--- config.mk ---
export PLATFORM = asap7
export DESIGN_NAME = alu_seq_ctrl
export DESIGN_NICKNAME = d
export VERILOG_FILES = /design/src/rtl/alu_seq_ctrl.sv
export SDC_FILE = /design/constraint.sdc
export NUM_CORES = 1
export LEC_CHECK = 0
export BUFFER_PORTS_ARGS = -buffer_cell BUFx2_ASAP7_75t_R
export CORE_AREA = 1.5 1.5 6.9 11
export CORNER = BC
export CTS_CLUSTER_SIZE = 20
export DETAILED_ROUTE_END_ITERATION = 8
export DIE_AREA = 0 0 8.4 12.5
export PLACE_DENSITY = 0.74
export SYNTH_ARGS = -nofsm -noshare
export SYNTH_HDL_FRONTEND = slang
export SYNTH_SLANG_ARGS = --single-unit
--- constraint.sdc ---
# times in ps, capacitances in fF
create_clock -name clk -period 210 [get_ports clk]
set_clock_uncertainty 10 [all_clocks]
set_input_delay 21 -clock clk [delete_from_list [all_inputs] [get_ports clk]]
set_output_delay 21 -clock clk [all_outputs]
set_load 2 [all_outputs]
--- src/rtl/alu_seq_ctrl.sv ---
// alu_seq_ctrl: sequencing front end for a 4-bit combinational ALU.
// Takes one request at a time over valid/ready and evaluates its condition
// code against the flag register. If the condition holds, the operands are
// driven onto the ALU for HOLD_CYCLES cycles. The result and flags are then
// captured and returned over a valid/ready response channel.
module alu_seq_ctrl #(
    parameter int unsigned HOLD_CYCLES = 1  // legal 1..15
) (
    input  logic       clk,
    input  logic       rst_n,
    input  logic       req_valid,
    output logic       req_ready,
    input  logic [3:0] req_a,
    input  logic [3:0] req_b,
    input  logic [1:0] req_op,
    input  logic [2:0] req_cond,
    input  logic       req_setf,
    output logic [3:0] alu_a,
    output logic [3:0] alu_b,
    output logic [1:0] alu_sel,
    input  logic [3:0] alu_result,
    input  logic [3:0] alu_nzcv,
    output logic       rsp_valid,
    input  logic       rsp_ready,
    output logic [3:0] rsp_result,
    output logic [3:0] rsp_nzcv,
    output logic       rsp_skipped,
    output logic [3:0] flags
);

    localparam logic [1:0] S_IDLE  = 2'd0;
    localparam logic [1:0] S_ISSUE = 2'd1;
    localparam logic [1:0] S_RESP  = 2'd2;

    localparam logic [3:0] HOLD_LOAD = 4'(HOLD_CYCLES - 1);

    // Condition codes
    localparam logic [2:0] C_AL = 3'd0;
    localparam logic [2:0] C_EQ = 3'd1;
    localparam logic [2:0] C_NE = 3'd2;
    localparam logic [2:0] C_CS = 3'd3;
    localparam logic [2:0] C_CC = 3'd4;
    localparam logic [2:0] C_MI = 3'd5;
    localparam logic [2:0] C_PL = 3'd6;
    localparam logic [2:0] C_VS = 3'd7;

    logic [1:0] state;
    logic [3:0] cnt;
    logic       setf_q;
    logic       cond_ok;

    // Flag register layout is {N,Z,C,V}.
    logic flag_n, flag_z, flag_c, flag_v;
    assign {flag_n, flag_z, flag_c, flag_v} = flags;

    // Handshake outputs are decoded directly from the state register.
    assign req_ready = (state == S_IDLE);
    assign rsp_valid = (state == S_RESP);

    // Evaluate the request's condition against the flags as they stand at
    // acceptance. A write by the previous op has already landed by then.
    always_comb begin
        // NOTE: default first so no path through the case leaves cond_ok unassigned (no latch).
        cond_ok = 1'b0;
        case (req_cond)
            C_AL:    cond_ok = 1'b1;
            C_EQ:    cond_ok = flag_z;
            C_NE:    cond_ok = !flag_z;
            C_CS:    cond_ok = flag_c;
            C_CC:    cond_ok = !flag_c;
            C_MI:    cond_ok = flag_n;
            C_PL:    cond_ok = !flag_n;
            C_VS:    cond_ok = flag_v;
            default: cond_ok = 1'b0;
        endcase
    end

    // Control FSM with operand, response and flag registers.
    always_ff @(posedge clk or negedge rst_n) begin
        if (!rst_n) begin
            // NOTE: every register, including the datapath latches, is reset so outputs read 0 out of reset.
            state       <= S_IDLE;
            cnt         <= 4'd0;
            setf_q      <= 1'b0;
            alu_a       <= 4'd0;
            alu_b       <= 4'd0;
            alu_sel     <= 2'd0;
            rsp_result  <= 4'd0;
            rsp_nzcv    <= 4'd0;
            rsp_skipped <= 1'b0;
            flags       <= 4'd0;
        end else begin
            // NOTE: non-blocking throughout, so every branch reads pre-edge values.
            case (state)
                S_IDLE: begin
                    if (req_valid) begin
                        setf_q <= req_setf;
                        if (cond_ok) begin
                            alu_a   <= req_a;
                            alu_b   <= req_b;
                            alu_sel <= req_op;
                            cnt     <= HOLD_LOAD;
                            state   <= S_ISSUE;
                        end else begin
                            // Skipped ops leave the ALU inputs and flags untouched.
                            rsp_result  <= 4'd0;
                            rsp_nzcv    <= flags;
                            rsp_skipped <= 1'b1;
                            state       <= S_RESP;
                        end
                    end
                end
                S_ISSUE: begin
                    if (cnt == 4'd0) begin
                        rsp_result  <= alu_result;
                        rsp_nzcv    <= alu_nzcv;
                        rsp_skipped <= 1'b0;
                        if (setf_q) begin
                            flags <= alu_nzcv;
                        end
                        state <= S_RESP;
                    end else begin
                        cnt <= cnt - 4'd1;
                    end
                end
                S_RESP: begin
                    // A pending request waits for the next edge; there is no bypass.
                    if (rsp_ready) begin
                        state <= S_IDLE;
                    end
                end
                default: state <= S_IDLE;
            endcase
        end
    end

endmodule

After elaboration in Yosys (flattened, before gate mapping)
Index checks and enable logic that the tools add are counted.
{"block": "word_totals", "ff_bits": 30, "input_bits": 26, "output_inout_bits": 25, "wordCells": 61}
{"block": "classes", "add_sub_neg": 1, "eq_ne": 15, "muxes": 22, "n_reduce_logical": 13}
{"cell": "2-to-1 mux 4 bit", "n": 9}
{"cell": "case mux 4 bit (2 select lines)", "n": 3}
{"cell": "equality test 3 bit (second input constant)", "n": 4}
{"cell": "AND reduction 3 bit", "n": 3}
{"cell": "2-to-1 mux 2 bit", "n": 4}
{"cell": "inequality test 2 bit (second input constant)", "n": 4}
{"cell": "case mux 1 bit (8 select lines)", "n": 1}
{"cell": "AND reduction 4 bit", "n": 2}
{"cell": "equality test 3 x 2 -> 1 bit (second input constant)", "n": 2}
{"cell": "case mux 2 bit (3 select lines)", "n": 1}
{"cell": "logical NOT 4 bit", "n": 1}
{"cell": "inequality test 2 x 1 -> 1 bit (second input constant)", "n": 2}
{"cell": "subtractor 4 x 1 -> 4 bit (second input constant)", "n": 1}
{"cell": "equality test 3 x 1 -> 1 bit (second input constant)", "n": 1}
{"cell": "logical NOT 1 bit", "n": 3}
{"cell": "logical NOT 3 bit", "n": 1}
{"cell": "2-to-1 mux 1 bit", "n": 3}
{"cell": "equality test 2 x 1 -> 1 bit (second input constant)", "n": 1}
{"cell": "equality test 2 bit (second input constant)", "n": 1}
{"cell": "logical NOT 2 bit", "n": 1}
{"cell": "case mux 1 bit (2 select lines)", "n": 1}
{"cell": "AND reduction 2 bit", "n": 1}
{"cell": "nonzero test 2 bit", "n": 1}

Longest topological paths before layout
Gate-level depths: netlist (run 1).
{"block": "logic_depth", "word_depth": 5, "depth_mapped": 7}

Worst setup path after synthesis (run 1)
Ideal clock, no wire load.
{"block": "synth_path", "path_type": "reg2reg", "start": "register flags[3]", "end": "register rsp_result[0]", "arrival_ps": 189.0, "t_required_ps": 185.1, "slack_ps": -3.8, "stages_incl_launch_ff": 7, "n_path_buf": 0, "synth_period_minus_slack_ps": 213.8, "cell_sequence": "DFFASRHQNx1 > AND2x2 > AO21x1 > AO221x1 > AO211x2 > NAND2x2 > AO32x2"}
{"block": "synth_via", "elab_chain_len": 4}
{"item": "from (decl)", "line": "28", "rtl": "output logic [3:0] flags"}
{"item": "from (signal assigned)", "line": "119", "rtl": "flags <= alu_nzcv;"}
{"item": "logical NOT 1 bit", "line": "72", "rtl": "C_PL: cond_ok = !flag_n;"}
{"item": "case mux 1 bit (8 select lines) (*)", "line": "65", "rtl": "case (req_cond)"}
{"item": "inequality test 2 bit (no line) (*)"}
{"item": "AND reduction 4 bit (no line) (*)"}
{"item": "to (signal assigned)", "line": "115", "rtl": "rsp_result <= alu_result;"}
{"item": "to (decl)", "line": "25", "rtl": "output logic [3:0] rsp_result,"}
Every way passes the cells marked *; elsewhere a longest branch is shown, timed or not.
A chain may end at the register's enable or synchronous reset.

Final worst setup path (run 1)
{"block": "layout_path", "start": "register flags[3]", "end": "register alu_a[2]"}
{"block": "layout_via", "elab_chain_len": 3}
{"item": "logical NOT 1 bit", "line": "72"}
{"item": "case mux 1 bit (8 select lines) (*)", "line": "65"}
{"item": "AND reduction 3 bit (no line) (*)"}
{"item": "to (signal assigned)", "line": "99", "rtl": "alu_a <= req_a;"}
{"item": "to (decl)", "line": "18", "rtl": "output logic [3:0] alu_a,"}
Marked as above.

==> results of run 1 <==
[worst min-delay path, stage by stage]
cell and delay [ps]:
BUFx2 10, BUFx2 12, INVx1 4, AO32x1 17
[area by class of cell]
cell class | instances | share of cell area [%]
Sequential cell | 30 | 33.8
Inverter | 31 | 4.30
Tap cell | 68 | 5.90
Tie cell | 30 | 3.90
Clock buffer | 8 | 2.52
Multi-Input combinational cell | 88 | 27.6
Timing Repair Buffer | 97 | 22.0
[through the flow]
| stage | power (uW) | setup slack [ps] | area, sq um |
|---|---|---|---|
| 4_1_cts | 1300 | 2.16 | 33.2 |
| 3_3_place_gp | 1110 | 7.64 | 29.9 |
| 3_5_place_dp | 1120 | 4.88 | 29.9 |
| 2_1_floorplan | 922 | -0.322 | 23.7 |
| 5_1_grt | 1350 | -3.05 | 33.6 |
| 6_report | 1300 | 1.46 | 33.6 |
[cell families (layout without fill, tap and decap cells)]
kind of cell | Yosys count | after routing | share of synthesized area (%)
and+or+nand+nor | 41 | 41 | 16.2
AOI/OAI and AO/OA | 47 | 47 | 25.1
DFF | 30 | 30 | 50.7
other | 1 | 30 | 0.195
buffers and inverters | 35 | 136 | 7.80
[what timing repair did]
action | CTS | global route
endpoints found under the hold margin | 50 | 4
setup buffers | 0 | 1
hold buffers | 34 | 4
gates resized for setup | 0 | 0
endpoints found under the setup margin | 0 | 15
[power breakdown]
| group | internal [uW] | switching, uW |
|---|---|---|
| Clock | 91.2 | 71.5 |
| Sequential | 351 | 84.1 |
| Combinational | 353 | 346 |
[final timing paths]
check / start / endpoint / slack [ps] / cells past startpoint
worst min register to register: rsp_nzcv[0] / rsp_nzcv[0] / 29 / 1
max in group asynchronous: rst_n / rsp_skipped / 135 / 4
worst max register to register: flags[3] / alu_a[2] / 1 / 7
min in group asynchronous: rst_n / rsp_result[3] / 8 / 3
worst max-delay path: flags[3] / alu_a[2] / 1 / 7
worst min-delay path: rsp_ready / state[1] / 6 / 4
[cells in the mapped netlist (all sizes together)]
cell type / n
DFFASRHQN: 30
OAI21: 2
NAND2: 21
AO32: 5
AOI21: 2
BUF: 4
AND3: 7
AOI221: 1
AO221: 1
AND2: 7
AOI22: 4
AOI211: 1
TIEHI: 1
NOR2: 4
OA21: 11
OA222: 1
INV: 31
OA211: 5
AO21: 12
OR3: 2
AO211: 2
[sequential cells by signal (all words and copies together), names as in the netlist]
name         flops
setf_q           1
state            2
alu_b            4
alu_sel          2
rsp_nzcv         4
rsp_result       4
rsp_skipped      1
cnt              4
flags            4
alu_a            4
[routing by layer]
| layer | global-route usage (%) | vias up | wire (um) |
|---|---|---|---|
| M5 | 2.82 | 0 | 29 |
| M3 | 12.1 | 88 | 238 |
| M6 | 0 | 0 | 0 |
| M1 | - | 738 | - |
| M7 | 0 | - | 0 |
| M4 | 2.92 | 26 | 51 |
| M2 | 10.8 | 950 | 159 |
==> impl_metrics.tcl, run 1 <==
set metrics [dict create \
    cp.arrival_ps 222 \
    cts_tree "done" \
    wl_per_cell_um 1.36 \
    slew_headroom_pct 68.7 \
    clock_latency_ps 36 \
    start_util_pct 45.7 \
    crit_chain "AND2x2, AO21x1, AO221x1, AO211x2, BUFx6f, NAND2x1, OA21x2" \
    ioPinCount 51 \
    die_w_um 8.40 \
    cts_max_path_buffers 2 \
    setup_viol 0 \
    cts_sinks 30 \
    drtAntennaViolNets 0 \
    yosys.area.top_type "DFFASRHQNx1" \
    fmax_mhz 4800 \
    synth.area.top_cells "DFFASRHQNx1 51%, NAND2x1 7.8%, INVx1 5.3%" \
    whs_ps 5.53 \
    worst_slew_pin_slew_ps 100 \
    hp-class "input pin to flip-flop" \
    max-vdd-ir-drop_uv 14500 \
    synth_area_per_cell_sq_um 0.146 \
    grt_pass1_vias 1805 \
    period_needed_ps 209 \
    tns_ps 0 \
    pwr_density_cell_mw_per_mm2 38600 \
    cp_slowest_stage_delay_ps 54 \
    rsz0062_at_grt "yes" \
    dieArea_sq_um 105 \
    cts_max_level 2 \
    area_growth_syn_to_layout_pct 49.8 \
    grt-ovfl-total 0 \
    hold_viol 0 \
    final_cell_count_no_fill 352 \
    critical_path_class "flip-flop to flip-flop" \
    drcViolationCount 0 \
    cpMaxStageDelayCell "DFFASRHQNx1" \
    core-area_sq_um 49.1 \
    cts_buffers 5 \
    gp_routability_congestion 0.536 \
    utilization_pct 68.5 \
    routed_wl_um 479 \
    diodes 0 \
    synth.distinct_cells 27 \
    num_vias 1802 \
    dp_cells 305 \
    finalNetCount 309 \
    fill_cells 270 \
    dp_hpwl_um 370 \
    final_cell_mix "94 x BUFx2, 30 x DFFASRHQNx1, 30 x TIEHIx1" \
    critPathRequiredTime_ps 224 \
    grt_usage_pct 5.87 \
    status "complete, no violations" \
    clk_pin_slew_ps 20 \
    port_buffers 50 \
    syn_inst 154 \
    num_rows 34 \
    firstDrtPassIters 2 \
    ys_ff_latch 30 \
    slew_viol_final 0 \
    fp.dieH_um 12.5 \
    leakage_uw 0.0160 \
    grt_max_degree 30 \
    drive_above_1_share_pct 49.6 \
    cp-start-kind "flip-flop" \
    yosysSeqAreaShare_pct 50.7 \
    drv_cap 0 \
    post-route-period-util_pct 99.3 \
    grt_pass1_wl_um 784 \
    synth_warnings 1 \
    endpoint_kind "flip-flop" \
    worst-path-max-fanout 11 \
    regArea_sq_um 11.4 \
    final_common_cell "BUFx2" \
    vias_per_cell 5.12 \
    syn-cell-area_sq_um 22.4 \
    synth_top_area_share_pct 50.7 \
    cts_root_buf "BUFx2" \
    cp_top_family "compound AO/OA/AOI/OAI gates" \
    worstPathBufferInverterCount 1 \
    drt_iter0_drc 20 \
    multi_input_area_sq_um 9.27 \
]
No activity file was read; power rests on OpenSTA's default activity.
==> run 2: changes to the inputs <==
--- a/config.mk
+++ b/config.mk
@@ -5,7 +5,7 @@
 export SDC_FILE = /design/constraint.sdc
 export NUM_CORES = 1
 export LEC_CHECK = 0
-export BUFFER_PORTS_ARGS = -buffer_cell BUFx2_ASAP7_75t_R
+export BUFFER_PORTS_ARGS = -buffer_cell BUFx4_ASAP7_75t_R
 export CORE_AREA = 1.5 1.5 6.9 11
 export CORNER = BC
 export CTS_CLUSTER_SIZE = 20
==> run 2 against run 1 <==
  * Register-to-register slack about the same
  * Setup slack worse by 0.74 ps
  * Fmax is 0.35% lower
  * Sequential power grew 0.9%
==> impl_metrics.tcl, run 2 (synthesized netlist as in run 1, its figures left out) <==
set metrics [dict create \
    final_cell_mix "50 x BUFx4, 30 x DFFASRHQNx1, 30 x TIEHIx1" \
    vias_per_cell 5.27 \
    setup_viol 0 \
    hold_viol 0 \
    crit_chain "AND2x2, AO21x1, AO221x1, AO211x2, BUFx3, NAND2x1, OA21x2" \
    cp_top_family "compound AO/OA/AOI/OAI gates" \
    final_cell_count_no_fill 333 \
    start_util_pct 45.7 \
    slew_headroom_pct 70.7 \
    routed_wl_um 471 \
    cts_sinks 30 \
    leakage_uw 0.0170 \
    grt_pass1_vias 1794 \
    fill_cells 294 \
    port_buffers 50 \
    endpoint_kind "flip-flop" \
    dp_cells 304 \
    cts_max_path_buffers 2 \
    cp.arrival_ps 223 \
    wl_per_cell_um 1.41 \
    num_rows 34 \
    grt_pass1_wl_um 787 \
    firstDrtPassIters 2 \
    drive_above_1_share_pct 46.8 \
    worst_slew_pin_slew_ps 93.6 \
    cts_root_buf "BUFx2" \
    gp_routability_congestion 0.543 \
    period_needed_ps 209 \
    combinationalPowerShare_pct 55.1 \
    drv_cap 0 \
    grt_usage_pct 5.86 \
    drt_iter0_drc 20 \
    cp-start-kind "flip-flop" \
    hp-class "input pin to flip-flop" \
    dp_hpwl_um 378 \
    final_common_cell "BUFx4" \
    slew_viol_final 0 \
    worstPathBufferInverterCount 1 \
    pwr_density_cell_mw_per_mm2 40100 \
    rsz0062_at_grt "yes" \
    fp.dieH_um 12.5 \
    post-route-period-util_pct 99.7 \
    grt_max_degree 31 \
    status "complete, no violations" \
    tns_ps 0 \
    core-area_sq_um 49.1 \
    cts_tree "done" \
    worst-path-max-fanout 6 \
    clk_pin_slew_ps 20 \
    critical_path_class "flip-flop to flip-flop" \
    clock_latency_ps 37 \
    drtAntennaViolNets 0 \
    drcViolationCount 0 \
    cts_max_level 2 \
    pre_cts_slack_ps 3.23 \
    cp_slowest_stage_delay_ps 56 \
    diodes 0 \
    grt-ovfl-total 0 \
    pwr-share-clk_pct 12.5 \
    cpMaxStageDelayCell "DFFASRHQNx1" \
    area_growth_syn_to_layout_pct 50.5 \
    num_vias 1755 \
    finalNetCount 291 \
    fmax_mhz 4780 \
    fin_ws_ps 0.719 \
    die_w_um 8.40 \
    dieArea_sq_um 105 \
    ioPinCount 51 \
    p_int_uw 853 \
    cts_buffers 5 \
    p_sw_uw 502 \
    swShare_pct 37.0 \
    max-vdd-ir-drop_uv 14600 \
    critPathRequiredTime_ps 224 \
    p_seq_share_pct 32.4 \
]
[run 2: cell types whose count changed in the layout (fill, tap and decap cells not counted)]
cell,delta
BUFx12,+1
BUFx2,-68
BUFx4,+50
BUFx6f,-1
BUFx8,-1
NAND2x1,-2
NAND2x2,+2
[run 2: power by group through the flow]
| stage | combinational [uW] | sequential [uW] | clock, uW |
|---|---|---|---|
| 6_report | 746 | 439 | 169 |
| 5_1_grt | 787 | 447 | 175 |
| 4_1_cts | 741 | 438 | 170 |
| 3_5_place_dp | 732 | 444 | 0 |
| 3_3_place_gp | 725 | 443 | 0 |
| 2_1_floorplan | 485 | 437 | 0 |
[run 2: repair_timing]
action	CTS	global route
setup buffers	0	1
hold buffers	18	2
setup endpoints to repair	0	17
resized for setup	0	2
hold endpoints to repair	46	2
[run 2: area by class of cell]
cell class | count | area (sq um) | share of cell area (%)
flip-flops and latches | 30 | 11.4 | 33.7
repair buffers | 79 | 7.45 | 22.1
multi-input cells | 88 | 9.39 | 27.8
inverters | 31 | 1.44 | 4.27
well taps | 68 | 1.98 | 5.87
clock buffers | 7 | 0.831 | 2.46
tie cells | 30 | 1.31 | 3.88
[run 2: worst register-to-register path, stage delays in order (launching register included)]
cell and delay [ps]:
DFFASRHQNx1 56, AND2x2 21, AO21x1 18, AO221x1 25, AO211x2 23, BUFx3 20
NAND2x1 9, OA21x2 17
[run 2: path summary, 6_finish.rpt]
path                       slack (ps)   startpoint       endpoint  cells after the start
max in group asynchronous         154        rst_n       state[0]                      3
max reg2reg                       0.7     flags[3]       alu_a[3]                      7
max                               0.7     flags[3]       alu_a[3]                      7
min                                 1  alu_nzcv[1]       flags[1]                      3
min reg2reg                        28  rsp_nzcv[1]    rsp_nzcv[1]                      1
min in group asynchronous          15        rst_n  rsp_result[2]                      3
[run 2: per-layer routing]
| layer | track usage (%) | wire (um) |
|---|---|---|
| M7 | 0 | 0 |
| M6 | 0 | 0 |
| M5 | 2.98 | 32 |
| M4 | 2.04 | 39 |
| M3 | 12.2 | 233 |
| M2 | 11.3 | 165 |
[run 2: stage by stage]
stage | hold WS [ps] | area (sq um) | total power, uW | utilization, %
6_report | 1.22 | 33.8 | 1350 | 68.8
5_1_grt | 0.145 | 33.8 | 1410 | 68.8
4_1_cts | 0.498 | 33.4 | 1350 | 68.0
3_5_place_dp | 21.7 | 31.2 | 1180 | 63.6
3_3_place_gp | 21.6 | 31.2 | 1170 | 63.6
2_1_floorplan | -5.90 | 23.7 | 922 | -
